`src/rtl/display_scan_ctrl.sv`:
```
// Time-multiplexed scan controller for a multi-digit 7-segment display.
//
// One shared 5-bit-plus-parity digit decoder is time-shared across NUM_DIGITS
// positions. Each digit period is a blanking phase (all selects high)
// followed by an ON phase in which one digit is selected. Requesters write
// into a shadow bank. The shadow bank is copied to the active bank only at a
// frame boundary, or while the scan is disabled, so a frame never mixes old
// and new digits.
//
// Ports:
//   clk        system clock, rising edge
//   rst_n      asynchronous active-low reset
//   en         scan enable; low keeps the display dark
//   wr_valid   write request
//   wr_ready   write accepted when wr_valid & wr_ready on a clock edge
//   wr_digit   target digit position (out-of-range writes are dropped)
//   wr_code    digit code, wr_code[4] = b1 .. wr_code[0] = b5
//   wr_par     parity for wr_code, forwarded unchanged
//   dig_sel    active-low digit selects, at most one bit low
//   dec_code   shared decoder code input (dec_code[4] = b1)
//   dec_par    shared decoder parity input
//   frame_tick one-cycle pulse after each completed frame
module display_scan_ctrl #(
    parameter int unsigned NUM_DIGITS = 4,
    parameter int unsigned ON_CYC     = 1000,
    parameter int unsigned BLANK_CYC  = 100,
    parameter int unsigned IDX_W      = 2,
    parameter int unsigned CNT_W      = 16
) (
    input  logic                  clk,
    input  logic                  rst_n,
    input  logic                  en,
    input  logic                  wr_valid,
    output logic                  wr_ready,
    input  logic [IDX_W-1:0]      wr_digit,
    input  logic [4:0]            wr_code,
    input  logic                  wr_par,
    output logic [NUM_DIGITS-1:0] dig_sel,
    output logic [4:0]            dec_code,
    output logic                  dec_par,
    output logic                  frame_tick
);

    // b1 & b2 together force every segment off in the decoder.
    localparam logic [4:0]       BlankCode = 5'b11000;
    localparam logic [IDX_W-1:0] IdxLast   = IDX_W'(NUM_DIGITS - 1);
    localparam logic [CNT_W-1:0] OnLast    = CNT_W'(ON_CYC - 1);
    localparam logic [CNT_W-1:0] BlankLast = CNT_W'(BLANK_CYC - 1);

    typedef enum logic [1:0] {
        StDisabled,
        StBlank,
        StOn
    } state_e;

    state_e           state_q, state_d;
    logic [IDX_W-1:0] idx_q, idx_d;
    logic [CNT_W-1:0] cnt_q, cnt_d;
    logic             pending_q;
    logic             frame_tick_q;

    logic [4:0] shadow_code_q [NUM_DIGITS];
    logic       shadow_par_q  [NUM_DIGITS];
    logic [4:0] active_code_q [NUM_DIGITS];
    logic       active_par_q  [NUM_DIGITS];

    logic frame_last;
    logic swap_cond;
    logic wr_fire;
    logic wr_hit;

    // Last cycle of the last digit's ON phase: the frame boundary.
    assign frame_last = (state_q == StOn) && (idx_q == IdxLast) && (cnt_q == OnLast);
    assign swap_cond  = pending_q && (frame_last || (state_q == StDisabled));

    // Writes are held off on the swap edge so the bank copy and a shadow
    // update never land on the same edge.
    assign wr_ready = rst_n & ~swap_cond;
    assign wr_fire  = wr_valid & wr_ready;
    assign wr_hit   = wr_fire && (32'(wr_digit) < NUM_DIGITS);

    // Next-state logic; en has priority over every phase transition.
    always_comb begin
        state_d = state_q;
        idx_d   = idx_q;
        cnt_d   = cnt_q;
        if (!en) begin
            state_d = StDisabled;
            idx_d   = '0;
            cnt_d   = '0;
        end else begin
            unique case (state_q)
                StDisabled: begin
                    state_d = StBlank;
                    cnt_d   = '0;
                end
                StBlank: begin
                    if (cnt_q == BlankLast) begin
                        state_d = StOn;
                        cnt_d   = '0;
                    end else begin
                        cnt_d = cnt_q + 1'b1;
                    end
                end
                StOn: begin
                    if (cnt_q == OnLast) begin
                        state_d = StBlank;
                        cnt_d   = '0;
                        idx_d   = (idx_q == IdxLast) ? '0 : idx_q + 1'b1;
                    end else begin
                        cnt_d = cnt_q + 1'b1;
                    end
                end
                default: begin
                    state_d = StDisabled;
                    idx_d   = '0;
                    cnt_d   = '0;
                end
            endcase
        end
    end

    always_ff @(posedge clk or negedge rst_n) begin
        if (!rst_n) begin
            state_q      <= StBlank;
            idx_q        <= '0;
            cnt_q        <= '0;
            frame_tick_q <= 1'b0;
        end else begin
            state_q      <= state_d;
            idx_q        <= idx_d;
            cnt_q        <= cnt_d;
            // Suppressed when en drops on the boundary edge: no tick in DISABLED.
            frame_tick_q <= frame_last && en;
        end
    end

    // Shadow/active banks and the pending flag.
    always_ff @(posedge clk or negedge rst_n) begin
        if (!rst_n) begin
            pending_q <= 1'b0;
            for (int unsigned i = 0; i < NUM_DIGITS; i++) begin
                shadow_code_q[i] <= BlankCode;
                shadow_par_q[i]  <= 1'b0;
                active_code_q[i] <= BlankCode;
                active_par_q[i]  <= 1'b0;
            end
        end else begin
            if (swap_cond) begin
                pending_q <= 1'b0;
                for (int unsigned i = 0; i < NUM_DIGITS; i++) begin
                    active_code_q[i] <= shadow_code_q[i];
                    active_par_q[i]  <= shadow_par_q[i];
                end
            end else if (wr_hit) begin
                pending_q <= 1'b1;
            end
            for (int unsigned i = 0; i < NUM_DIGITS; i++) begin
                if (wr_fire && (32'(wr_digit) == i)) begin
                    shadow_code_q[i] <= wr_code;
                    shadow_par_q[i]  <= wr_par;
                end
            end
        end
    end

    // Outputs depend on registered state only.
    always_comb begin
        dig_sel  = '1;
        dec_code = BlankCode;
        dec_par  = 1'b0;
        if (state_q == StOn) begin
            for (int unsigned i = 0; i < NUM_DIGITS; i++) begin
                if (32'(idx_q) == i) begin
                    dig_sel[i] = 1'b0;
                    dec_code   = active_code_q[i];
                    dec_par    = active_par_q[i];
                end
            end
        end
    end

    assign frame_tick = frame_tick_q;

endmodule

```
`config.mk`:
```
export PLATFORM = asap7
export DESIGN_NAME = display_scan_ctrl
export DESIGN_NICKNAME = d
export VERILOG_FILES = /design/src/rtl/display_scan_ctrl.sv
export SDC_FILE = /design/constraint.sdc
export NUM_CORES = 1
export LEC_CHECK = 0
export BUFFER_PORTS_ARGS = -buffer_cell BUFx2_ASAP7_75t_R
export CORE_MARGIN = 1.2
export CORE_UTILIZATION = 50
export CORNER = TC
export DETAILED_ROUTE_END_ITERATION = 16
export GPL_TIMING_DRIVEN = 0
export PLACE_DENSITY = 0.7
export SYNTH_ARGS = -nofsm -noshare
export SYNTH_HDL_FRONTEND = slang
export SYNTH_SLANG_ARGS = --single-unit
```
`constraint.sdc`:
```
# times in ps, capacitances in fF
create_clock -name clk -period 510 [get_ports clk]
set_clock_uncertainty 10 [all_clocks]
set_input_delay 51 -clock clk [delete_from_list [all_inputs] [get_ports clk]]
set_output_delay 51 -clock clk [all_outputs]
set_load 2 [all_outputs]
```
`asap7_excerpts/config.mk`:
```
# Some lines of asap7/config.mk
# The design's config.mk overrides what is set with ?=.
export DONT_USE_CELLS          = *x1p*_ASAP7* *xp*_ASAP7*
export DONT_USE_CELLS          += SDF* ICG*
export MIN_ROUTING_LAYER       ?= M2
export MIN_CLK_ROUTING_LAYER   ?= M4
export MAX_ROUTING_LAYER       ?= M7
```
`asap7_excerpts/tech.lef`:
```
# Some lines of asap7/lef/asap7_tech_1x_201209.lef
LAYER M1
  TYPE ROUTING ;
  DIRECTION VERTICAL ;
  PITCH 0.036 ;
  WIDTH 0.018 ;
END M1
LAYER M2
  TYPE ROUTING ;
  DIRECTION HORIZONTAL ;
  WIDTH 0.018 ;
  PITCH 0.045 0.036 ;
END M2
LAYER M3
  TYPE ROUTING ;
  DIRECTION VERTICAL ;
  PITCH 0.036 ;
  WIDTH 0.018 ;
END M3
LAYER M4
  TYPE ROUTING ;
  DIRECTION HORIZONTAL ;
  PITCH 0.048 ;
  WIDTH 0.024 ;
END M4
LAYER M5
  TYPE ROUTING ;
  DIRECTION VERTICAL ;
  PITCH 0.048 ;
  WIDTH 0.024 ;
END M5
LAYER M6
  TYPE ROUTING ;
  DIRECTION HORIZONTAL ;
  PITCH 0.064 ;
  WIDTH 0.032 ;
END M6
LAYER M7
  TYPE ROUTING ;
  DIRECTION VERTICAL ;
  PITCH 0.064 ;
  WIDTH 0.032 ;
  TYPE ROUTING ;
  DIRECTION VERTICAL ;
END M7
# Some lines of asap7/lef/asap7sc7p5t_28_R_1x_220121a.lef
SITE asap7sc7p5t
  CLASS CORE ;
  SIZE 0.054 BY 0.270 ;
END asap7sc7p5t
```
`asap7_excerpts/setRC.tcl`:
```
# Some lines of asap7/setRC.tcl
# Resistance in kohm and capacitance in fF, per um of wire. Final timing uses extracted values instead.
set_layer_rc -layer M2 -resistance 4.62311E-02 -capacitance 1.84542E-01
set_layer_rc -layer M3 -resistance 3.63251E-02 -capacitance 1.53955E-01
set_layer_rc -layer M4 -resistance 2.03083E-02 -capacitance 1.89434E-01
set_layer_rc -layer M5 -resistance 1.93005E-02 -capacitance 1.71593E-01
set_layer_rc -layer M6 -resistance 1.18619E-02 -capacitance 1.76146E-01
set_layer_rc -layer M7 -resistance 1.25311E-02 -capacitance 1.47030E-01
set_wire_rc -signal -resistance 3.23151E-02 -capacitance 1.73323E-01
set_wire_rc -clock -resistance 5.13971E-02 -capacitance 1.44549E-01
```
`asap7_excerpts/cells.lib`:
```
/* Excerpt of the cell library that the flow read, with its values unchanged. Cells: for some kinds
   of gate, the type with the most instances after synthesis of the first run. It also covers part
   of the worst setup path after layout of the first run. Delay tables are given for some arcs of
   that path, cut to the rows and columns near its slews and loads. Further tables are examples,
   with their first few index points only. All files have the units and conditions of the first.
   Other cells, attributes and tables are omitted. */
/* asap7/lib/NLDM/asap7sc7p5t_AO_RVT_TT_nldm_211120.lib.gz */
library (asap7sc7p5t_AO_RVT_TT_nldm_211120) {
  delay_model : table_lookup;
  capacitive_load_unit (1,ff);
  leakage_power_unit : "1pW";
  time_unit : "1ps";
  voltage_unit : "1V";
  nom_temperature : 25;
  nom_voltage : 0.7;
  operating_conditions (PVT_0P7V_25C) {
    process : 1;
    temperature : 25;
    voltage : 0.7;
  }
  cell (AO21x2_ASAP7_75t_R) {
    area : 0.10206;
    leakage_power () {
      value : 173.034;
    }
    pin (Y) {
      direction : output;
      function : "(A1 * A2) + (B)";
      max_capacitance : 92.16;
    }
    pin (A1) {
      direction : input;
      capacitance : 0.556339;
    }
    pin (A2) {
      direction : input;
      capacitance : 0.5718;
    }
    pin (B) {
      direction : input;
      capacitance : 0.572446;
    }
  }
}
/* asap7/lib/NLDM/asap7sc7p5t_INVBUF_RVT_TT_nldm_220122.lib.gz */
library (asap7sc7p5t_INVBUF_RVT_TT_nldm_211120) {
  lu_table_template (delay_template_7x7_x1) {
    variable_1 : input_net_transition;
    variable_2 : total_output_net_capacitance;
  }
  cell (BUFx2_ASAP7_75t_R) {
    area : 0.0729;
    pin (Y) {
      direction : output;
      function : "A";
      max_capacitance : 92.16;
      timing () {
        related_pin : "A";
        timing_sense : positive_unate;
        timing_type : combinational;
        cell_fall (delay_template_7x7_x1) {
          index_1 ("10, 20");
          index_2 ("1.44, 2.88, 5.76");
          values ( \
            "20.1543, 23.2247, 28.4881", \
            "23.8343, 26.8191, 32.0155" \
          );
        }
      }
    }
    pin (A) {
      direction : input;
      capacitance : 0.534279;
    }
  }
  cell (INVx1_ASAP7_75t_R) {
    area : 0.04374;
    leakage_power () {
      value : 51.1588;
    }
    pin (Y) {
      direction : output;
      function : "!A";
      max_capacitance : 46.08;
    }
    pin (A) {
      direction : input;
      capacitance : 0.619928;
    }
  }
}
/* asap7/lib/NLDM/asap7sc7p5t_SEQ_RVT_TT_nldm_220123.lib */
library (asap7sc7p5t_SEQ_RVT_TT_nldm_220123) {
  lu_table_template (delay_template_7x7) {
    variable_1 : input_net_transition;
    variable_2 : total_output_net_capacitance;
  }
  power_lut_template (passive_power_template_7x1) {
    variable_1 : input_transition_time;
  }
  cell (DFFASRHQNx1_ASAP7_75t_R) {
    area : 0.37908;
    leakage_power () {
      value : 288.555;
    }
    pin (QN) {
      direction : output;
      function : "IQN";
      max_capacitance : 46.08;
      timing () {
        related_pin : "CLK";
        timing_sense : non_unate;
        timing_type : rising_edge;
        cell_fall (delay_template_7x7) {
          index_1 ("20, 40");
          index_2 ("1.44, 2.88, 5.76");
          values ( \
            "63.2169, 72.3062, 85.7377", \
            "68.8819, 77.9739, 91.4094" \
          );
        }
      }
    }
    pin (CLK) {
      direction : input;
      capacitance : 0.462899;
      internal_power () {
        when : "(!D * !RESETN * !SETN * !QN)";
        rise_power (passive_power_template_7x1) {
          index_1 ("5, 10, 20");
          values ( \
            "0.267014, 0.264108, 0.259228" \
          );
        }
      }
    }
    pin (D) {
      direction : input;
      capacitance : 0.561679;
    }
    pin (RESETN) {
      direction : input;
      capacitance : 0.73979;
    }
    pin (SETN) {
      direction : input;
      capacitance : 1.07945;
    }
    ff (IQN,IQNN) {
      clear : "!SETN";
      clocked_on : "CLK";
      next_state : "!D";
      preset : "!RESETN";
    }
  }
}
/* asap7/lib/NLDM/asap7sc7p5t_SIMPLE_RVT_TT_nldm_211120.lib.gz */
library (asap7sc7p5t_SIMPLE_RVT_TT_nldm_211120) {
  lu_table_template (delay_template_7x7_x1) {
    variable_1 : input_net_transition;
    variable_2 : total_output_net_capacitance;
  }
  power_lut_template (power_template_7x7_x1) {
    variable_1 : input_transition_time;
    variable_2 : total_output_net_capacitance;
  }
  cell (AND3x1_ASAP7_75t_R) {
    area : 0.08748;
    leakage_power () {
      value : 100.76;
    }
    pin (Y) {
      direction : output;
      function : "(A * B * C)";
      max_capacitance : 46.08;
      timing () {
        related_pin : "C";
        timing_sense : positive_unate;
        timing_type : combinational;
        cell_fall (delay_template_7x7_x1) {
          index_1 ("20, 40");
          index_2 ("0.72, 1.44, 2.88");
          values ( \
            "20.4921, 23.1757, 28.1149", \
            "25.9776, 28.7748, 33.8401" \
          );
        }
      }
      internal_power () {
        related_pin : "C";
        rise_power (power_template_7x7_x1) {
          index_1 ("5, 10");
          index_2 ("0.72, 1.44");
          values ( \
            "0.0961498, 0.100344", \
            "0.092988, 0.09699" \
          );
        }
      }
    }
    pin (A) {
      direction : input;
      capacitance : 0.589755;
    }
    pin (B) {
      direction : input;
      capacitance : 0.553015;
    }
    pin (C) {
      direction : input;
      capacitance : 0.55229;
    }
  }
  cell (NAND2x1_ASAP7_75t_R) {
    area : 0.08748;
    leakage_power () {
      value : 91.2355;
    }
    pin (Y) {
      direction : output;
      function : "(!A) + (!B)";
      max_capacitance : 46.08;
    }
    pin (A) {
      direction : input;
      capacitance : 0.990183;
    }
    pin (B) {
      direction : input;
      capacitance : 0.990331;
    }
  }
  cell (OR4x1_ASAP7_75t_R) {
    area : 0.10206;
    pin (Y) {
      direction : output;
      function : "(A) + (B) + (C) + (D)";
      max_capacitance : 46.08;
      timing () {
        related_pin : "A";
        timing_sense : positive_unate;
        timing_type : combinational;
        cell_fall (delay_template_7x7_x1) {
          index_1 ("20, 40, 80");
          index_2 ("1.44, 2.88");
          values ( \
            "38.9533, 45.5377", \
            "44.657, 51.1899", \
            "53.5045, 60.4767" \
          );
        }
      }
      timing () {
        related_pin : "C";
        timing_sense : positive_unate;
        timing_type : combinational;
        cell_fall (delay_template_7x7_x1) {
          index_1 ("20, 40");
          index_2 ("0.72, 1.44, 2.88");
          values ( \
            "39.0437, 43.1296, 49.7185", \
            "42.902, 46.9748, 53.553" \
          );
        }
      }
    }
    pin (A) {
      direction : input;
      capacitance : 0.596175;
    }
    pin (B) {
      direction : input;
      capacitance : 0.551855;
    }
    pin (C) {
      direction : input;
      capacitance : 0.547777;
    }
    pin (D) {
      direction : input;
      capacitance : 0.567232;
    }
  }
}
```
* After elaboration in Yosys (flattened, before gate mapping) *
Index checks and enable logic that the tools add are counted.

cells by class
  bitwise logic cells = 3
  equal/unequal tests = 13
  add/subtract/negate cells = 2
  reductions and logical operators = 16
  mux-type cells = 29

operator list
  cell                                                    number
  two-way mux 16 bit                                      3
  one-hot mux 16 bit (2 select lines)                     1
  two-way mux 5 bit                                       5
  adder 16 x 1 -> 16 bit (second input constant)          1
  == test 16 x 10 -> 1 bit (second input constant)        1
  == test 16 x 7 -> 1 bit (second input constant)         1
  two-way mux 2 bit                                       6
  two-way mux 1 bit                                       11
  == test 2 bit (second input constant)                   5
  logical AND 1 bit                                       8
  == test 2 x 1 -> 1 bit (second input constant)          3
  zero test 2 bit                                         3
  one-hot mux 2 bit (3 select lines)                      1
  two-way mux 4 bit                                       1
  one-hot mux 2 bit (2 select lines)                      1
  AND reduction 2 bit                                     2
  inequality test 3 x 2 -> 1 bit (second input constant)  1
  inequality test 3 bit (second input constant)           1
  adder 2 x 1 -> 2 bit (second input constant)            1
  bitwise AND 1 bit                                       2
  inequality test 2 bit (second input constant)           1
  nonzero test 2 bit                                      1
  OR reduction 2 bit                                      1
  logical OR 1 bit                                        1
  NOT 1 bit                                               1

storage, ports and cells
  register bits after elaboration = 70
  output and inout bits = 12
  input bits = 12
  logic and storage cells = 84

* Longest topological paths before layout *
Gate-level depths: netlist of the first run.

  word-level depth = 10
  mapped depth = 7
  mapped depth without buffers = 5

* Least setup slack after synthesis of the first run *
No wires, ideal clock.

  path kind = reg2out
  start point = register cnt_q[6]
  end point = output port wr_ready
  required time = 449.0 ps
  setup slack = 168.5 ps
  data arrival time = 280.5 ps
  buffers on the path = 2
  cell stages (with the launch flop) = 7
  cells stage by stage = DFFASRHQNx1 > OR4x1 > OR3x2 > OR4x1 > BUFx6f > BUFx3 > AND3x1

on the way
  word-level cells in the longest chain between the ends = 6

ends and longest elaborated chain
  what                      line  text
  from (decl)               58    logic [CNT_W-1:0] cnt_q, cnt_d;
  from (signal assigned)    132   cnt_q <= cnt_d;
  == test 16 x 10 -> 1 bit  73    assign frame_last = (state_q == StOn) && (idx_q == IdxLast) && (cnt_q == OnLast);
  logical AND 1 bit         73
  logical OR 1 bit          74    assign swap_cond = pending_q && (frame_last || (state_q == StDisabled));
  logical AND 1 bit         74
  NOT 1 bit                 78    assign wr_ready = rst_n & ~swap_cond;
  bitwise AND 1 bit         78
  to (decl)                 34    output logic wr_ready,

Every way passes these cells.

* Worst setup path in the final report of the first run *
Ends and elaborated chain as after synthesis.

* Cells and area after synthesis of the first run, for the excerpt's cell types *
cells by type
  library cell      number  area (um2)
  DFFASRHQNx1       70      26.536
  INVx1             47      2.056
  AND3x1            30      2.624
  NAND2x1           24      2.100
  AO21x2            21      2.143
  BUFx2             9       0.656
  OR4x1             8       0.816
  other types (25)  141     16.125
  all cells         350     53.057

* Worst setup path after layout of the first run, arc by arc *
With extracted wires. A load is pins plus wire; the timer also models wire resistance, so a delay can differ from the table's value at that load.

launch
  path kind = reg2out
  clock arrival at the launching flip-flop = 62.8 ps

arcs
  library cell  timing arc  edges         wire delay to the input (ps)  input transition (ps)  fanout  load capacitance (fF)  cell delay (ps)
  DFFASRHQNx1   CLK to QN   rise to fall  0.0                           31.4                   6       5.05                   85.3
  OR4x1         A to Y      fall to fall  0.7                           54.9                   3       2.34                   52.0
  OR3x2         B to Y      fall to fall  0.1                           26.6                   4       3.60                   45.0
  OR4x1         C to Y      fall to fall  0.5                           22.7                   1       1.32                   42.9
  BUFx6f        A to Y      fall to fall  0.1                           18.6                   9       13.46                  25.6
  BUFx3         A to Y      fall to fall  1.2                           23.0                   10      6.90                   29.8
  AND3x1        C to Y      fall to fall  1.0                           21.4                   1       0.92                   21.6
  BUFx2         A to Y      fall to fall  0.1                           10.1                   1       2.20                   21.7

at the end point
  data arrival time = 390.7 ps
  required time = 449.0 ps
  setup slack = 58.3 ps

==> results of run 1 <==
## layout by cell type, fill, tap and decap left out, drive strengths merged, types with 3 or more instances in the layout
master,synthesis,final
AO21,36,36
AOI21,19,19
TIEHI,1,70
BUF,19,64
OAI21,3,3
NAND2,25,25
OR5,3,3
AND4,30,30
OR4,9,9
OR3,7,7
INV,47,47
DFFASRHQN,70,70
NAND3,4,4
OR2,4,4
AND3,30,30
AND2,8,8
OA21,16,16
OA211,12,12
## area by class of cell
cell class / count / area share, %
Inverter: 47 / 3.30
Clock buffer: 16 / 2.25
Sequential cell: 70 / 42.6
Timing Repair Buffer: 29 / 4.22
Tap cell: 74 / 3.47
Buffer: 19 / 3.68
Tie cell: 70 / 4.92
Multi-Input combinational cell: 213 / 35.6
## worst max-delay path, cell delays in order, from the launching register on
cell         delay (ps)
DFFASRHQNx1          85
OR4x1                52
OR3x2                45
OR4x1                43
BUFx6f               26
BUFx3                30
AND3x1               22
BUFx2                22
## worst paths after layout
kind | from | cells past startpoint | endpoint
worst max-delay path | cnt_q[6] | 7 | wr_ready
worst min-delay path | wr_valid | 3 | pending_q
worst max register to register | cnt_q[6] | 7 | active_code_q[14]
worst min register to register | shadow_code_q[5] | 1 | active_code_q[5]
max in group asynchronous | rst_n | 4 | state_q[0]
min in group asynchronous | rst_n | 4 | active_code_q[10]
## power by group
part	switching, W	internal [W]
clock	0.0000530	0.0000418
combinational	0.0000878	0.0000915
sequential	0.0000307	0.000208
total	0.000172	0.000342
## state kept, by name, indices dropped and copies added, names as in the netlist
register and flops:
shadow_par_q 4, pending_q 1, shadow_code_q 20, frame_tick 1
active_code_q 20, cnt_q 16, state_q 2, idx_q 2
active_par_q 4
## repair_timing
action,CTS,global route
hold buffers,3,1
gates resized for setup,0,0
endpoints found under the hold margin,14,7
setup buffers,0,0
## cell families (layout without fill, tap and decap cells)
kind of cell	after synthesis	count (layout)	share of synthesized area (%)
AO/OA/AOI/OAI	88	88	17.6
XOR/XNOR	3	3	0.934
buffers and inverters	66	111	8.19
flip-flops	70	70	50.0
other	1	70	0.0824
AND/OR/NAND/NOR	122	122	23.2
## synthesized netlist by cell type
cell	number
OAI22x1	1
NOR2x1	1
BUFx12f	3
XNOR2x1	1
INVx1	47
AOI21x1	19
OA21x2	16
BUFx6f	4
OR3x1	6
OA211x2	12
AND5x1	1
DFFASRHQNx1	70
OR3x2	1
AND4x2	3
OR2x2	4
BUFx3	3
OAI21x1	3
AND2x2	8
BUFx2	9
AND3x1	30
XOR2x2	2
OR4x2	1
NAND2x2	1
AND4x1	27
AO21x1	15
OR4x1	8
AO21x2	21
TIEHIx1	1
NAND2x1	24
AO22x1	1
NAND3x2	4
OR5x1	3
## layer usage
metal / up-vias / GRT usage [%]
M6: 0 / 0
M3: 232 / 13.3
M2: 2042 / 20.6
M4: 14 / 1.75
M1: 1362 / -
M7: - / 0
M5: 0 / 2.35
## through the flow
| step | area (um^2) | power, W | setup slack [ps] |
|---|---|---|---|
| after global placement | 59.9 | 0.000418 | 111 |
| after CTS | 62.2 | 0.000514 | 58.7 |
| after global routing | 62.3 | 0.000533 | 42.0 |
| after detailed placement | 60.6 | 0.000422 | 135 |
| final | 62.3 | 0.000513 | 58.3 |
| after floorplan | 56.1 | 0.000393 | 168 |
==> results.md, run 1 <==
* Vias at 3,650
* Number of global-route vias before repair at 3,291
* Gr ovfl total at 0
* Synth Area per Inst at 0.152 um^2
* Hold Violations, Final at 0
* Area Overhead vs Synth at 17.3%
* Largest cells by area after synthesis: DFFASRHQNx1 (50%), AND4x1 (5.2%), AND3x1 (4.9%), AOI21x1 (4.2%), AO21x2 (4.0%)
* Setup CP Type: register to output pin
* Worst setup EP type: output pin
* First-pass GRT wire length at 1620 um
* Final cell count without fillers at 538
* # nets final at about 470
* Number of synthesis warnings at 1
* Clock Pin Slew Worst Setup and Hold Paths at 31 ps
* Port bufs at 23
* DIE WIDTH at 12.7 um
* Period utilisation layout at between 80% and 90%
* Crit-path max FO at 10
* RSZ-0062 raised after global routing: false
* GRT Total Usage at 7.67%
* CTS tree: built
* DR DRC count at 0
* FP Rows at 37
* Full die area at 161 um^2
* Min Tclk post-route at 452 ps
* Max-cap violations at 0
* Setup TNS at 0 ps
* Post-Route WL at 971 um
* Gpl congestion at 0.557
* Leading area contributor after synthesis: DFFASRHQNx1
* Drt initial violations at 133
* Pin count of the biggest net entering global routing at 33
* Total iterations of the first detailed-routing run at 4
* Achievable Freq at approximately 2200 MHz
* Post-synthesis instance area at between 50 and 60 um^2
* WP data arrival at 391 ps
* Chip height at 12.7 um
* Wl on M2 at between 400 and 500 um
* Register area share after synthesis at 50.0%
* Worst-Skew Late Latency at 63 ps
* Multi-input logic area at around 22 um^2
* M4 WL at 105 um
* Yosys cell types at 32
* Synth Instances at between 300 and 400
* Routed Antenna Nets at 0
* I/O pin cnt at 24
* CORE AREA at 102 um^2
* Starting Density at 52.0%
* Run status: completed
* CP Data Required Time at 449 ps
* Fin. max-slew vios at 0
* Num Clock Sinks at 70
* Vias/cell at 6.78
* Root buffer cell: BUFx2
* Worst vdd ir at 3160 uV
* Hold WS at 5.33 ps
* Max Root-Sink Buffers at 2
* CTS Buf Count at 9
* Pwr dens at 8240 nW/um^2
* Fillers at 544
* Worst setup SP type: register
* DR top layer: M5
* WL per Instance at 1.80 um
* Placed Cells incl. Taps at 518
* Register area at 26.5 um^2
* Synth Register Bits at 70
* Number of setup violations in the final report at 0
* H-tree levels at 3
* Area share of the largest cell type after synthesis at about half
* M3 routed WL at 443 um
* R2R Setup Slk at 148 ps
* Worst-Margin Slew at 69.6 ps
* Core Util, Final at 61.1%
* Hpwl dp at 721 um
* Static leakage at 44.1 nW
* Relative slew slack at between 70% and 80%
* Share of cells above drive strength 1 at between 20% and 30%
* Hold crit path type: input pin to register
* Ant diodes at 0
Power figures use the tool's default switching activity.
==> inputs of run 2 (changes only) <==
--- a/config.mk
+++ b/config.mk
@@ -6,7 +6,7 @@
 export NUM_CORES = 1
 export LEC_CHECK = 0
 export BUFFER_PORTS_ARGS = -buffer_cell BUFx2_ASAP7_75t_R
-export CORE_MARGIN = 1.2
+export CORE_MARGIN = 3
 export CORE_UTILIZATION = 50
 export CORNER = TC
 export DETAILED_ROUTE_END_ITERATION = 16
==> run 2 against run 1 <==
Against the previous run: total power is 0.26% higher; sequential share of layout area rose by 0.25 points; combinational power barely moved; worst hold slack worse by 1.2 ps; cell area is 0.59% lower; core utilization decreased by 0.68 points.
==> results.md, run 2 (same netlist as run 1, synthesis figures left out) <==
* Clock Pin Slew Worst Setup and Hold Paths at 34 ps (+3 ps)
* DIE WIDTH at 16.3 um (+28%)
* CORE AREA at 102 um^2 (+0.53%)
* Hpwl dp at 747 um (+3.6%)
* Hold WS at 4.12 ps (-1.21 ps)
* First-pass GRT wire length at 1580 um (-2.1%)
* Gpl congestion at 0.532 (-4.4%)
* CTS Buf Count at 9 (unchanged)
* Post-CTS Setup Bufs at 0 (unchanged)
* CP Data Required Time at 449 ps (about the same)
* Pwr dens at 8310 nW/um^2 (+0.85%)
* Number of setup violations in the final report at 0 (unchanged)
* Port bufs at 23 (unchanged)
* Core Util, Final at 60.4% (-0.68 points)
* Worst R2R End: active_code_q[14]
* M3 routed WL at 424 um (-4.3%)
* Achievable Freq at 2210 MHz (-0.39%)
* Register area at 26.5 um^2 (unchanged)
* GRT Total Usage at 4.56% (-3.1 points)
* DR DRC count at 0 (unchanged)
* WL per Instance at 1.88 um (+4.1%)
* Post-Route WL at 1000 um (+3.1%)
* Max Root-Sink Buffers at 2 (unchanged)
* Area Overhead vs Synth at 16.7%
* Worst r2r src: cnt_q[6]
* H-tree levels at 3 (unchanged)
* Share of cells above drive strength 1 at 28.8% (-0.77 points)
* # nets final at 468 (-0.64%)
* Hold Violations, Final at 0 (unchanged)
* Crit-path max FO at 10 (unchanged)
* Fillers at 543 (-0.18%)
* Total design power at 0.000515 W (+0.26%)
* Commonest cells after routing, fill and taps aside: DFFASRHQNx1 (70), TIEHIx1 (70), INVx1 (47), BUFx2 (44), AND3x1 (30)
* Worst-Margin Slew at 139 ps (+69.5 ps)
* Static leakage at 43.7 nW (-0.77%)
* Multi-input logic area at 22.1 um^2 (unchanged)
* Relative slew slack at 56.5% (-22 points)
* Total iterations of the first detailed-routing run at 2 (-2)
* Setup TNS at 0 ps (unchanged)
* Ant diodes at 0 (unchanged)
* Max-cap violations at 0 (unchanged)
* M4 WL at 128 um (+22%)
* Routed Antenna Nets at 0 (unchanged)
* Wl on M2 at 428 um (+5.4%)
* Worst-Skew Late Latency at 64 ps (about the same)
* Starting Density at 51.8% (-0.27 points)
* Critical Path Sink: wr_ready
* Final worst-path setup slack at 56.6 ps (-1.76 ps)
* Fin. max-slew vios at 0 (unchanged)
* R2R Setup Slk at 146 ps (about the same)
* Drt initial violations at 117 (-12%)
* Worst setup EP type: output pin
* Largest regs: active_code_q (20), shadow_code_q (20), cnt_q (16)
* Min Tclk post-route at 453 ps (+1.76 ps)
* FP Rows at 37 (unchanged)
* Worst vdd ir at 3130 uV (-1.1%)
* Number of global-route vias before repair at 3,027 (-8.0%)
* CTS tree: built
* Hold crit path type: input pin to asynchronous set/reset pin
* Chip height at 16.3 um (+28%)
* Worst Setup SP: cnt_q[6]
* WP data arrival at 392 ps (+2 ps)
* Vias at 3,637 (-0.36%)
* Gr ovfl total at 0 (unchanged)
* Full die area at 266 um^2 (+65%)
* Num Clock Sinks at 70 (unchanged)
* RSZ-0062 raised after global routing: false
* Setup CP Type: register to output pin
* Register-to-Register Path Depth at 7 (unchanged)
* I/O pin cnt at 24 (unchanged)
* Worst setup SP type: register
* Period utilisation layout at 88.9% (+0.34 points)
* Pin count of the biggest net entering global routing at 43 (+30%)
* Run status: completed
* Vias/cell at 6.82 (+0.58%)
* Setup WS pre-CTS at 134 ps (-0.603 ps)
* Root buffer cell: BUFx2
-- run 2: report_power, final --
part,switching [W],internal [W]
Clock,0.0000534,0.0000443
Sequential,0.0000308,0.000208
Combinational,0.0000867,0.0000910
Total,0.000171,0.000344
-- run 2: area by class of cell --
cell class,count,share of cell area (%)
flip-flops and latches,70,42.9
multi-input cells,213,35.8
inverters,47,3.32
well taps,74,3.49
clock buffers,14,2.24
repair buffers,26,3.67
plain buffers,19,3.70
tie cells,70,4.95
-- run 2: worst min-delay path by stage --
stage	startpoint	to	slack, ps	cells after the start
6_report	rst_n	active_code_q[1]	4	2
4_1_cts	wr_valid	pending_q	2	3
5_1_grt	wr_valid	pending_q	2	3
3_3_place_gp	shadow_code_q[18]	active_code_q[18]	47	1
3_5_place_dp	shadow_code_q[16]	active_code_q[16]	47	1
2_1_floorplan	rst_n	active_code_q[13]	14	0
-- run 2: timing repair --
action                    4_1_cts  5_1_grt
gates resized for setup         0        0
hold endpoints to repair       34        0
hold buffers                    2        0
-- run 2: per-layer routing --
metal | global-route usage [%] | share of wire (%)
M7 | 0 | 0
M6 | 0 | 0
M5 | 1.42 | 2.0
M4 | 1.59 | 13
M3 | 7.23 | 42
M2 | 12.3 | 43
-- run 2: worst max-delay path: stages (launching register included) --
cell,delay (ps)
DFFASRHQNx1,86
OR4x1,52
OR3x2,45
OR4x1,43
BUFx6f,26
BUFx3,30
AND3x1,21
BUFx2,22
-- run 2: through the flow --
stage	cells	instance area [um^2]
after floorplan	419	56.1
after CTS	533	61.9
after global routing	533	61.9
after global placement	516	59.9
final	533	61.9
after detailed placement	517	60.4
